`src/rtl/cpu_run_ctrl.sv`:
```
// cpu_run_ctrl: loads a program into the accumulator core's instruction memory,
// then clears the core and runs it, either free-running or single-stepped.
//
// Ports:
//   clk, reset            clock (rising edge), async active-high reset
//   start, abort          begin load+run (IDLE/DONE only); return to IDLE
//   run_len, step_mode    run length (0 = 2**CNT_W) and step select, latched on start
//   step                  one instruction per high cycle in single-step RUN
//   prog_valid/prog_data  program word stream; prog_ready is its handshake
//   imem_we/waddr/wdata   instruction memory write port
//   core_clr, core_en     core clear pulse and advance enable
//   busy, done            LOAD/CLEAR/RUN and DONE status
//   exec_count            instructions executed since CLEAR (wrapping)
module cpu_run_ctrl #(
  parameter int unsigned ADDR_W  = 2,
  parameter int unsigned INSTR_W = 2,
  parameter int unsigned CNT_W   = 4
) (
  input  logic               clk,
  input  logic               reset,
  input  logic               start,
  input  logic               abort,
  input  logic [CNT_W-1:0]   run_len,
  input  logic               step_mode,
  input  logic               step,
  input  logic               prog_valid,
  input  logic [INSTR_W-1:0] prog_data,
  output logic               prog_ready,
  output logic               imem_we,
  output logic [ADDR_W-1:0]  imem_waddr,
  output logic [INSTR_W-1:0] imem_wdata,
  output logic               core_clr,
  output logic               core_en,
  output logic               busy,
  output logic               done,
  output logic [CNT_W-1:0]   exec_count
);

  localparam int unsigned DEPTH = 2 ** ADDR_W;

  typedef enum logic [2:0] {
    S_IDLE  = 3'd0,
    S_LOAD  = 3'd1,
    S_CLEAR = 3'd2,
    S_RUN   = 3'd3,
    S_DONE  = 3'd4
  } state_t;

  state_t             state;
  logic [ADDR_W-1:0]  load_ptr;
  logic [CNT_W-1:0]   exec_cnt_q;
  logic [CNT_W-1:0]   run_len_q;
  logic               step_mode_q;

  logic               in_load;
  logic               run_fire;
  logic               last_word;
  logic               last_exec;

  // Advance request in RUN before abort gating; step is only honoured in step mode.
  assign in_load   = (state == S_LOAD);
  assign run_fire  = (state == S_RUN) && (step_mode_q ? step : 1'b1);
  assign last_word = (load_ptr == ADDR_W'(DEPTH - 1));
  // run_len_q = 0 wraps to all-ones, i.e. a target of 2**CNT_W executions.
  assign last_exec = (exec_cnt_q == CNT_W'(run_len_q - CNT_W'(1)));

  // Sequencer state, load pointer, execute counter and start-time latches.
  always_ff @(posedge clk or posedge reset) begin
    if (reset) begin
      state       <= S_IDLE;
      load_ptr    <= '0;
      exec_cnt_q  <= '0;
      run_len_q   <= '0;
      step_mode_q <= 1'b0;
    end else if (abort) begin
      state      <= S_IDLE;
      load_ptr   <= '0;
      exec_cnt_q <= '0;
    end else begin
      case (state)
        S_IDLE, S_DONE: begin
          if (start) begin
            state       <= S_LOAD;
            run_len_q   <= run_len;
            step_mode_q <= step_mode;
            load_ptr    <= '0;
          end
        end
        S_LOAD: begin
          if (prog_valid) begin
            load_ptr <= ADDR_W'(load_ptr + ADDR_W'(1));
            if (last_word) state <= S_CLEAR;
          end
        end
        S_CLEAR: begin
          exec_cnt_q <= '0;
          state      <= S_RUN;
        end
        S_RUN: begin
          if (run_fire) begin
            exec_cnt_q <= CNT_W'(exec_cnt_q + CNT_W'(1));
            if (last_exec) state <= S_DONE;
          end
        end
        default: state <= S_IDLE;
      endcase
    end
  end

  // Handshake and core enable are killed by abort in the same cycle.
  assign prog_ready = in_load && !abort;
  assign imem_we    = in_load && prog_valid && !abort;
  assign imem_waddr = load_ptr;
  assign imem_wdata = in_load ? prog_data : '0;
  assign core_en    = run_fire && !abort;

  // Status decoded from the state register.
  assign core_clr   = (state == S_CLEAR);
  assign busy       = (state == S_LOAD) || (state == S_CLEAR) || (state == S_RUN);
  assign done       = (state == S_DONE);
  assign exec_count = exec_cnt_q;

endmodule

```
`config.mk`:
```
export PLATFORM = asap7
export DESIGN_NAME = cpu_run_ctrl
export DESIGN_NICKNAME = d
export VERILOG_FILES = /design/src/rtl/cpu_run_ctrl.sv
export SDC_FILE = /design/constraint.sdc
export NUM_CORES = 1
export LEC_CHECK = 0
export BUFFER_PORTS_ARGS = -buffer_cell BUFx2_ASAP7_75t_R
export CELL_PAD_IN_SITES_DETAIL_PLACEMENT = 1
export CELL_PAD_IN_SITES_GLOBAL_PLACEMENT = 1
export CORE_MARGIN = 2.5
export CORE_UTILIZATION = 45
export CORNER = TC
export CTS_BUF_LIST = BUFx16f_ASAP7_75t_R
export DETAILED_ROUTE_END_ITERATION = 7
export HOLD_SLACK_MARGIN = 5.0
export MAX_ROUTING_LAYER = M5
export PLACE_DENSITY = 0.84
export SLEW_MARGIN = 20
export SYNTH_ARGS = -nofsm -noshare
export SYNTH_HDL_FRONTEND = slang
export SYNTH_SLANG_ARGS = --single-unit
```
`constraint.sdc`:
```
# times in ps, capacitances in fF
create_clock -name clk -period 550 [get_ports clk]
set_input_delay 27.5 -clock clk [delete_from_list [all_inputs] [get_ports clk]]
set_output_delay 27.5 -clock clk [all_outputs]
set_load 0.5 [all_outputs]
```
==> metrics.cfg, run 1 <==
[place]
dp_hpwl_um = 272.3
post-place-ws_ps = 290.6
placed_area_um2 = 17.36
gp_congestion = 0.5091
io_buffers = 26

[cells_and_area]
antennaDiodeCount = 0
fin_area_um2 = 18.39
fill_cells = 231
nets = 159
syn2layout_area_growth_pct = 30.27
drive_above_1_share = 0.4690

[critical_path]
critical_path_peak_fanout = 11
worstPathArrival_ps = 251
endpoint_kind = output port
reg2reg_from = state[2]
reg2reg_slack_ps = 281
reg2reg_depth = 5
critPathKind = reg -> out
start_kind = flop
rr_endpoint = state[1]
cp.required_ps = 523

[route]
drtIter0Drc = 30
dr.pass1.iters = 2
wl_m2_um = 119
vias_per_cell = 5.627
drc_errors = 0
routed_wl_um = 342
vias = 1041
wl_per_cell_um = 1.849
ant_nets = 0
dr_wl_m4_um = 27
m3RoutedLength_um = 176

[timing]
fin_worst_skew_ps = 1.881
period_share = 0.5071
setup_slack_ps = 271.1
hold_violations = 0
finalSetupViolations = 0
max_freq_ghz = 3.586
fin_crit_ps = 278.9
worstMarginPinSlew_ps = 121.2
max_slew_margin = 0.6214
slew_viol_final = 0
tns_ps = 0
rsz0062_at_grt = no

[clocking]
cts_resized = 0
cts_root_buf = BUFx16f
clk_pin_slew_ps = 10
htreeDepth = 1
clock_sinks = 14
holdBufCountCts = 0
clk_latency_ps = 36
cts_made_buffers = 3
cts_tree = built
postCtsSetupRepairBufs = 0
cts_max_path_buffers = 2

[yosys]
ys_ff_latch = 14
synth_area_leaders = DFFASRHQNx1, AND2x2, OA21x2
yosysTopAreaCell = DFFASRHQNx1
netlist_area_um2 = 14.11
synth_commonest_cells = DFFASRHQNx1, INVx1, AND2x2
ys_seq_area_frac = 0.3760
syn_area_per_cell_um2 = 0.1331
ys.warnings.count = 1
syn_inst = 106
post-synth-top-count-cell = DFFASRHQNx1
synth_flop_cell = DFFASRHQNx1
async_reset_ff_frac = 1.000
ys_types = 27
synth_top_area_frac = 0.3760

[floorplan]
start_util = 0.4699
fp.dieH_um = 10.60
die-area_um2 = 112.4
std_cell_rows = 20
die_x_um = 10.60
core_um2 = 30.03
ios = 27

[job]
drv_cap = 0

[global_routing]
grt_pass1_vias = 1055
grt_max_degree = 15
grt_pass1_wl_um = 530
overflow = 0
grt_usage = 0.04830

[power]
peakVddDrop_v = 0.005013
powerDensity_nw_per_um2 = 9745
leakage_nw = 14.61

[status]
status = complete, no violations

[min_path]
worst_hold_path.endpoint = step_mode_q
hp-class = in -> reg
hp-start = step_mode
worst_hold_path.num_cells = 2

report_power, final:
| part | internal, mW | leakage (nW) | switching (mW) |
|---|---|---|---|
| combinational | 0.0422 | 10.8 | 0.0335 |
| clock | 0.0381 | 1.59 | 0.0141 |
| sequential | 0.0370 | 2.27 | 0.0143 |
| total | 0.117 | 14.6 | 0.0618 |
cell type report:
| type | instances | area (µm²) | area share |
|---|---|---|---|
| clock buffers | 3 | 0.9623 | 0.05234 |
| clock inverters | 1 | 0.05832 | 0.003172 |
| inverters | 13 | 0.6707 | 0.03648 |
| multi-input cells | 74 | 7.713 | 0.4195 |
| flip-flops and latches | 14 | 5.307 | 0.2887 |
| well taps | 40 | 1.166 | 0.06344 |
| tie cells | 14 | 0.6124 | 0.03331 |
| repair buffers | 26 | 1.895 | 0.1031 |
cells in the final DEF (no fill, tap or decap):
cell type,count
AND2x2,10
AND2x4,1
AND3x1,7
AND4x1,1
AND4x2,1
AND5x1,1
AO21x1,6
AO21x2,3
AO31x2,1
AOI21x1,4
BUFx16f,3
BUFx2,26
DFFASRHQNx1,14
INVx1,12
INVx2,1
INVx8,1
NAND2x1,6
NOR2x1,7
OA211x2,5
OA21x2,7
OAI21x1,3
OR2x2,2
OR2x4,1
OR3x1,2
TIEHIx1,14
XNOR2x2,4
XOR2x2,2
per-stage QoR:
step	total power [mW]	hold WS [ps]	util	instances
final	0.1792	15.95	0.6121	185
after global routing	0.1852	16.26	0.6121	185
after CTS	0.1799	16.19	0.6121	185
after detailed placement	0.1266	54.93	0.5782	181
after global placement	0.1254	54.62	0.5782	181
after floorplan	0.1125	35.11	-	119
registers in the layout, indices dropped and copies added, names as in the netlist:
signal / cells
state: 3
step_mode_q: 1
imem_waddr: 2
exec_count: 4
run_len_q: 4
logic make-up after synthesis:
family                 count (synthesis)  share of synthesized area
flip-flops                            14                     0.3760
AO/OA/AOI/OAI                         29                     0.2252
XOR/XNOR                               6                    0.06818
other                                  1                   0.003099
buffers and inverters                 17                    0.07438
AND/OR/NAND/NOR                       39                     0.2531
worst max-delay path, cell delays in order (launching register included):
cell,delay (ps)
DFFASRHQNx1,93
AND2x2,37
AND2x2,24
AND4x2,39
BUFx2,21
per-layer routing:
layer,track usage,part of all wire,vias to the layer above
M1,-,-,414
M2,0.06550,0.35,564
M3,0.08170,0.51,43
M4,0.02047,0.079,20
M5,0.01198,0.056,0
M6,-,0,0
M7,-,0,-
worst max path at each step:
stage	to	from	slack [ps]	cells after the start
3_5_place_dp	state[1]	state[2]	291	5
2_1_floorplan	state[1]	state[0]	306	5
4_1_cts	imem_we	state[2]	273	4
5_1_grt	imem_we	state[2]	265	4
6_report	imem_we	state[2]	271	4
3_3_place_gp	state[1]	state[2]	296	5
Power figures use the tool's default switching activity.
==> inputs of run 2 (changes only) <==
ABC_AREA = 1   (was not set)
CORE_UTILIZATION = 41   (was 45)
PLACE_DENSITY = 0.77   (was 0.84)
clock period = 260 ps   (was 550 ps; I/O delays follow)
==> run 2 against run 1 <==
Compared with the run above: sequential power grew to 2.5 times the previous value; highest routed layer unchanged; critical path type unchanged; setup slack lost 250 ps; non-clock buffer count increased by 7.
==> metrics.cfg, run 2 <==
[status]
status = complete, no violations  ; unchanged

[clocking]
cts_tree = built  ; unchanged
clock_sinks = 14  ; unchanged
htreeDepth = 1  ; unchanged
clk_latency_ps = 36  ; about the same
clk_pin_slew_ps = 9  ; was 10 ps
cts_made_buffers = 3  ; unchanged
cts_root_buf = BUFx16f  ; unchanged
postCtsSetupRepairBufs = 0  ; unchanged
cts_max_path_buffers = 2  ; unchanged
cts_resized = 0  ; unchanged

[power]
p_comb_frac = 0.497  ; was 0.423
peakVddDrop_v = 0.01189  ; was 0.005013 V
design_power_total_uw = 472.3  ; was 179.2 µW
clkPwrFrac = 0.232  ; was 0.291
leakage_nw = 14.04  ; was 14.61 nW
swShare = 0.3884  ; was 0.3450
internal_power_uw = 288.8  ; was 117.3 µW
power.switching_uw = 183.5  ; was 61.81 µW
p_seq_frac = 0.271  ; was 0.286
powerDensity_nw_per_um2 = 24940  ; was 9745 nW/µm²

[cells_and_area]
antennaDiodeCount = 0  ; unchanged
post-route-util = 0.6070  ; was 0.6121
final_common_cell = BUFx2  ; unchanged
nets = 165  ; was 159
final_cells = 191  ; was 185
syn2layout_area_growth_pct = 35.59  ; was 30.27%
drive_above_1_share = 0.4238  ; was 0.4690
final_cell_mix = BUFx2, INVx1, DFFASRHQNx1, TIEHIx1, NAND2x1  ; was BUFx2, DFFASRHQNx1, TIEHIx1
fin_area_um2 = 18.94  ; was 18.39 µm²

[yosys]
ys_seq_area_frac = 0.3800  ; was 0.3760
synth_flop_cell = DFFASRHQNx1  ; unchanged
syn_area_per_cell_um2 = 0.1356  ; was 0.1331 µm²
synth_area_leaders = DFFASRHQNx1, NAND2x1, AOI21x1  ; was DFFASRHQNx1, AND2x2, OA21x2
ys.warnings.count = 1  ; unchanged
yosysTopAreaCell = DFFASRHQNx1  ; unchanged
ys_ff_latch = 14  ; unchanged
synth_top_area_frac = 0.3800  ; was 0.3760
ys_types = 28  ; was 27
syn_inst = 103  ; was 106
netlist_area_um2 = 13.97  ; was 14.11 µm²
async_reset_ff_frac = 1.000  ; unchanged
synth_commonest_cells = DFFASRHQNx1, INVx1, NAND2x1  ; was DFFASRHQNx1, INVx1, AND2x2

[place]
io_buffers = 26  ; unchanged
placed_area_um2 = 17.55  ; was 17.36 µm²
gp_congestion = 0.4750  ; was 0.5091
dp_cells = 182  ; was 181
dp_hpwl_um = 272.3  ; unchanged

[route]
vias_per_cell = 5.455  ; was 5.627
drtIter0Drc = 4  ; was 30
drc_errors = 0  ; unchanged
wl_m2_um = 121  ; was 119 µm
vias = 1042  ; was 1,041
dr_wl_m4_um = 25  ; was 27 µm
routed_wl_um = 336  ; was 342 µm
dr.pass1.iters = 2  ; unchanged
highest_layer = M5  ; unchanged
m3RoutedLength_um = 178  ; was 176 µm
wl_per_cell_um = 1.759  ; was 1.849 µm
ant_nets = 0  ; unchanged

[timing]
tns_ps = 0  ; unchanged
rsz0062_at_grt = no  ; unchanged
finalSetupViolations = 0  ; unchanged
fin_crit_ps = 242.6
fin_worst_skew_ps = 1.424  ; was 1.881 ps
slew_viol_final = 0  ; unchanged
period_share = 0.9332
hold_violations = 0  ; unchanged
worstMarginPinSlew_ps = 119.2  ; was 121.2 ps
max_freq_ghz = 4.121
max_slew_margin = 0.6277  ; was 0.6214

[floorplan]
start_util = 0.4477  ; was 0.4699
die_x_um = 10.84  ; was 10.60 µm
std_cell_rows = 20  ; unchanged
fp.dieH_um = 10.84  ; was 10.60 µm
core_um2 = 31.20  ; was 30.03 µm²
die-area_um2 = 117.4  ; was 112.4 µm²
ios = 27  ; unchanged

[critical_path]
critical_path_peak_fanout = 4  ; was 11
critPathKind = reg -> out  ; unchanged
reg2reg_from = state[0]  ; was state[2]
rr_endpoint = imem_waddr[0]  ; was state[1]
cp.required_ps = 247  ; was 523 ps
reg2reg_slack_ps = 20  ; was 281 ps
start_kind = flop  ; unchanged
crit_end = core_en  ; was imem_we
crit_start = state[0]  ; was state[2]
reg2reg_depth = 6  ; was 5
worstPathArrival_ps = 230  ; was 251 ps
endpoint_kind = output port  ; unchanged

[global_routing]
grt_max_degree = 15  ; unchanged
grt_usage = 0.04610  ; was 0.04830
overflow = 0  ; unchanged
grt_pass1_vias = 1089  ; was 1,055
grt_pass1_wl_um = 538  ; was 530 µm

[job]
drv_cap = 0  ; unchanged

[min_path]
hp-class = in -> async  ; was in -> reg

## run 2: cell types whose count changed after synthesis, moves of 3 or more
cell,delta
NAND2x1,+5
AOI21x1,+3
NAND2x2,+3
OA211x2,-5
NOR2x2,+3
AO21x1,-4
AND2x2,-9
INVx2,+3
XNOR2x2,-4
## run 2: power groups by stage
stage	clock, mW	combinational (mW)	sequential, mW
floorplan	0	0.195	0.124
global placement	0	0.230	0.128
detailed placement	0	0.234	0.129
CTS	0.110	0.238	0.129
global route	0.112	0.247	0.131
finish	0.110	0.235	0.128
## run 2: kinds of logic (layout without fill, tap and decap cells)
family,count (synthesis),count (layout),share of synthesized area
AOI/OAI and AO/OA,24,24,0.1931
and+or+nand+nor,38,38,0.2745
xor gates and xnor gates,6,6,0.07098
DFF,14,14,0.3800
other,1,14,0.003132
buffers and inverters,20,55,0.07829
## run 2: how the worst min path moves through the flow
stage | start | endpoint | slack, ps | depth (start not counted)
final | reset | imem_waddr[1] | 5 | 2
after global routing | reset | exec_count[0] | 10 | 2
after CTS | reset | imem_waddr[1] | 7 | 2
after detailed placement | run_len[2] | run_len_q[2] | 41 | 2
after global placement | run_len[0] | run_len_q[0] | 40 | 2
after floorplan | reset | exec_count[0] | 21 | 1
## run 2: what timing repair did
item	CTS	global route
hold buffers	5	0
setup endpoints to repair	0	0
endpoints found under the hold margin	5	0
## run 2: stage by stage
| step | hold slack [ps] | worst slack (ps) |
|---|---|---|
| final | 5.195 | 17.36 |
| after global routing | 9.778 | 11.58 |
| after CTS | 7.165 | 16.29 |
| after detailed placement | 40.60 | 19.61 |
| after global placement | 40.24 | 22.44 |
| after floorplan | 20.61 | 28.62 |
## run 2: routing by layer
layer / track usage / vias to the layer above
M5: 0.009466 / 0
M1: - / 405
M3: 0.07816 / 56
M2: 0.06698 / 563
M7: - / -
M6: - / 0
M4: 0.01594 / 18
## run 2: worst max-delay path, cell delays in order (launching register included)
cell and delay (ps):
DFFASRHQNx1 77, NOR2x2 27, AND3x2 44, OA21x2 27
BUFx2 18
## run 2: cell type report
| cell class | count | area, µm² |
|---|---|---|
| Inverter | 18 | 0.8748 |
| Sequential cell | 14 | 5.307 |
| Tap cell | 40 | 1.166 |
| Multi-Input combinational cell | 68 | 7.523 |
| Fill cell | 246 | 12.26 |
| Clock inverter | 1 | 0.05832 |
| Timing Repair Buffer | 33 | 2.435 |
| Clock buffer | 3 | 0.9623 |
| Tie cell | 14 | 0.6124 |
==> inputs of run 3 (changes only) <==
CORE_UTILIZATION = 37   (was 41)
CTS_CLUSTER_SIZE = 12   (was not set)
PLACE_DENSITY = 0.74   (was 0.77)
clock period = 220 ps   (was 260 ps; I/O delays follow)
==> run 3 against run 2 <==
Compared with the run above: the flow now finishes with violations (negative setup slack); global-route usage up 0.073 points; sequential power up 11%; critical path depth grew 3; register-to-register slack got worse by 38 ps; via count increased by 4.1%; cell area rose by 13%.
==> metrics.cfg, run 3 (synthesis gave the netlist of run 2 again) <==
[clocking]
htreeDepth = 1  ; unchanged
clk_latency_ps = 36  ; about the same
cts_max_path_buffers = 2  ; unchanged
clk_pin_slew_ps = 9  ; about the same
cts_made_buffers = 3  ; unchanged
cts_root_buf = BUFx16f  ; unchanged
clock_sinks = 14  ; unchanged
cts_tree = built  ; unchanged

[floorplan]
core_um2 = 36.25  ; was 31.20 µm²
start_util = 0.3854  ; was 0.4477
die-area_um2 = 124.2  ; was 117.4 µm²
fp.dieH_um = 11.14  ; was 10.84 µm
die_x_um = 11.14  ; was 10.84 µm
std_cell_rows = 22  ; was 20
ios = 27  ; unchanged

[global_routing]
grt_max_degree = 15  ; unchanged
gr-usage-m2 = 0.07002  ; was 0.06698
grt_usage = 0.04683  ; was 0.04610
busiest_layer = M2  ; was M3
grtUsagem4 = 0.01917  ; was 0.01594
use_m3 = 0.06780  ; was 0.07816
overflow = 0  ; unchanged
grt_pass1_wl_um = 552  ; was 538 µm
grt_pass1_vias = 1108  ; was 1,089

[critical_path]
worstPathArrival_ps = 253  ; was 230 ps
reg2reg_slack_ps = -18  ; was 20 ps
reg2reg_depth = 7  ; was 6
critPathKind = reg -> reg  ; was reg -> out
endpoint_kind = flop  ; was output port
rr_endpoint = exec_count[3]  ; was imem_waddr[0]
start_kind = flop  ; unchanged
crit_chain = NOR2x2 -> BUFx3 -> AOI22x1 -> NAND2x2 -> OR3x1 -> NAND2x1 -> AOI21x1  ; was NOR2x2 -> AND3x2 -> OA21x2 -> BUFx2
critPathMaxStageDelay_ps = 78  ; was 77 ps
cp_slowest_cell = DFFASRHQNx1  ; unchanged
critical_path_peak_fanout = 5  ; was 4
reg2reg_from = state[0]  ; unchanged
cp.required_ps = 236  ; was 247 ps

[status]
violations = negative setup slack
status = finished, violations left  ; was complete, no violations

[route]
vias = 1085  ; was 1,042
dr.pass1.iters = 2  ; unchanged
drc_errors = 0  ; unchanged
wl_per_cell_um = 1.664  ; was 1.759 µm
routed_wl_um = 356  ; was 336 µm
drtIter0Drc = 20  ; was 4
vias_per_cell = 5.070  ; was 5.455
ant_nets = 0  ; unchanged

[power]
peakVddDrop_v = 0.009352  ; was 0.01189 V
leakage_nw = 17.66  ; was 14.04 nW
powerDensity_nw_per_um2 = 30450  ; was 24,940 nW/µm²

[timing]
hold_violations = 0  ; unchanged
rsz0062_at_grt = yes  ; was no
slew_viol_final = 0  ; unchanged
max_slew_margin = 0.6076  ; was 0.6277
worstMarginPinSlew_ps = 125.6  ; was 119.2 ps
setup_slack_ps = -17.61  ; was 17.36 ps
period_share = 1.080
fin_worst_skew_ps = 1.569  ; was 1.424 ps
max_freq_ghz = 4.209
finalSetupViolations = 15  ; was 0
fin_crit_ps = 237.6
tns_ps = -133.0  ; was 0 ps

[cells_and_area]
syn2layout_area_growth_pct = 52.61  ; was 35.59%
drive_above_1_share = 0.5000  ; was 0.4238
fill_cells = 282  ; was 246
antennaDiodeCount = 0  ; unchanged
final_cell_mix = BUFx2, BUFx3, INVx1, DFFASRHQNx1, TIEHIx1  ; was BUFx2, INVx1, DFFASRHQNx1, TIEHIx1, NAND2x1
nets = 184  ; was 165
final_cells = 214  ; was 191
final_common_cell = BUFx2  ; unchanged
post-route-util = 0.5881  ; was 0.6070

[place]
io_buffers = 26  ; unchanged
post-place-ws_ps = -14.60  ; was 19.61 ps
dp_hpwl_um = 284.1  ; was 272.3 µm
gp_congestion = 0.5186  ; was 0.4750
dp_cells = 196  ; was 182

[min_path]
hp-start = abort
worst_hold_path.num_cells = 3
worst_hold_path.endpoint = state[0]
hp-class = in -> reg  ; was in -> async

[job]
drv_cap = 0  ; unchanged

[run 3: cell types whose count changed in the layout (fill, tap and decap cells not counted)]
cell,before,now
BUFx2,31,29
NOR2x2,3,4
AND2x2,1,0
NAND2x1,11,10
NAND2x2,3,4
AND3x4,0,1
BUFx6f,0,5
NOR2x1,7,6
AND3x2,1,0
AND2x4,1,2
BUFx3,2,18
[run 3: how the worst max path moves through the flow]
stage	slack (ps)	end	start
2_1_floorplan	-11	state[2]	state[2]
3_3_place_gp	-9	imem_waddr[0]	state[0]
6_report	-18	exec_count[3]	state[0]
4_1_cts	-19	exec_count[3]	state[0]
3_5_place_dp	-15	state[0]	state[0]
5_1_grt	-26	exec_count[3]	state[0]
[run 3: critical path: cells and delay by family, from the launching register on]
family / cells / cell delay (ps)
AND/OR/NAND/NOR: 4 / 85
flip-flops: 1 / 78
AO/OA/AOI/OAI: 2 / 28
buffers and inverters: 1 / 24
[run 3: report_power, final]
group | total [mW] | internal, mW | switching [mW] | leakage [nW]
registers | 0.142 | 0.110 | 0.0325 | 2.32
logic | 0.377 | 0.206 | 0.170 | 13.8
clock network | 0.130 | 0.0953 | 0.0350 | 1.59
[run 3: final cells by class]
| cell class | count | area (µm²) | share of cell area |
|---|---|---|---|
| Multi-Input combinational cell | 68 | 7.800 | 0.3659 |
| Clock buffer | 3 | 0.9623 | 0.04514 |
| Tie cell | 14 | 0.6124 | 0.02873 |
| Inverter | 18 | 0.8748 | 0.04104 |
| Timing Repair Buffer | 52 | 4.418 | 0.2072 |
| Tap cell | 44 | 1.283 | 0.06019 |
| Clock inverter | 1 | 0.05832 | 0.002736 |
| Sequential cell | 14 | 5.307 | 0.2490 |
[run 3: per-stage QoR]
step	total power, mW	hold WS (ps)	cell area [µm²]
2_1_floorplan	0.3765	18.61	14.54
3_3_place_gp	0.4594	38.29	18.60
3_5_place_dp	0.4651	38.61	18.60
4_1_cts	0.6311	14.17	20.78
5_1_grt	0.6760	16.30	21.32
6_report	0.6491	14.84	21.32
[run 3: repair_timing]
item / in CTS / in global routing
hold endpoints to repair: 9 / 0
gates resized for setup: 7 / 3
setup buffers: 4 / 4
pin swaps: 8 / 2
endpoints found under the setup margin: 12 / 20
cloned: 0 / 0
hold buffers: 6 / 0
[run 3: per-layer routing]
| layer | up-vias | routed length, µm |
|---|---|---|
| M1 | 443 | - |
| M2 | 593 | 144 |
| M3 | 34 | 164 |
| M4 | 15 | 26 |
| M5 | 0 | 20 |
| M6 | 0 | 0 |
| M7 | - | 0 |
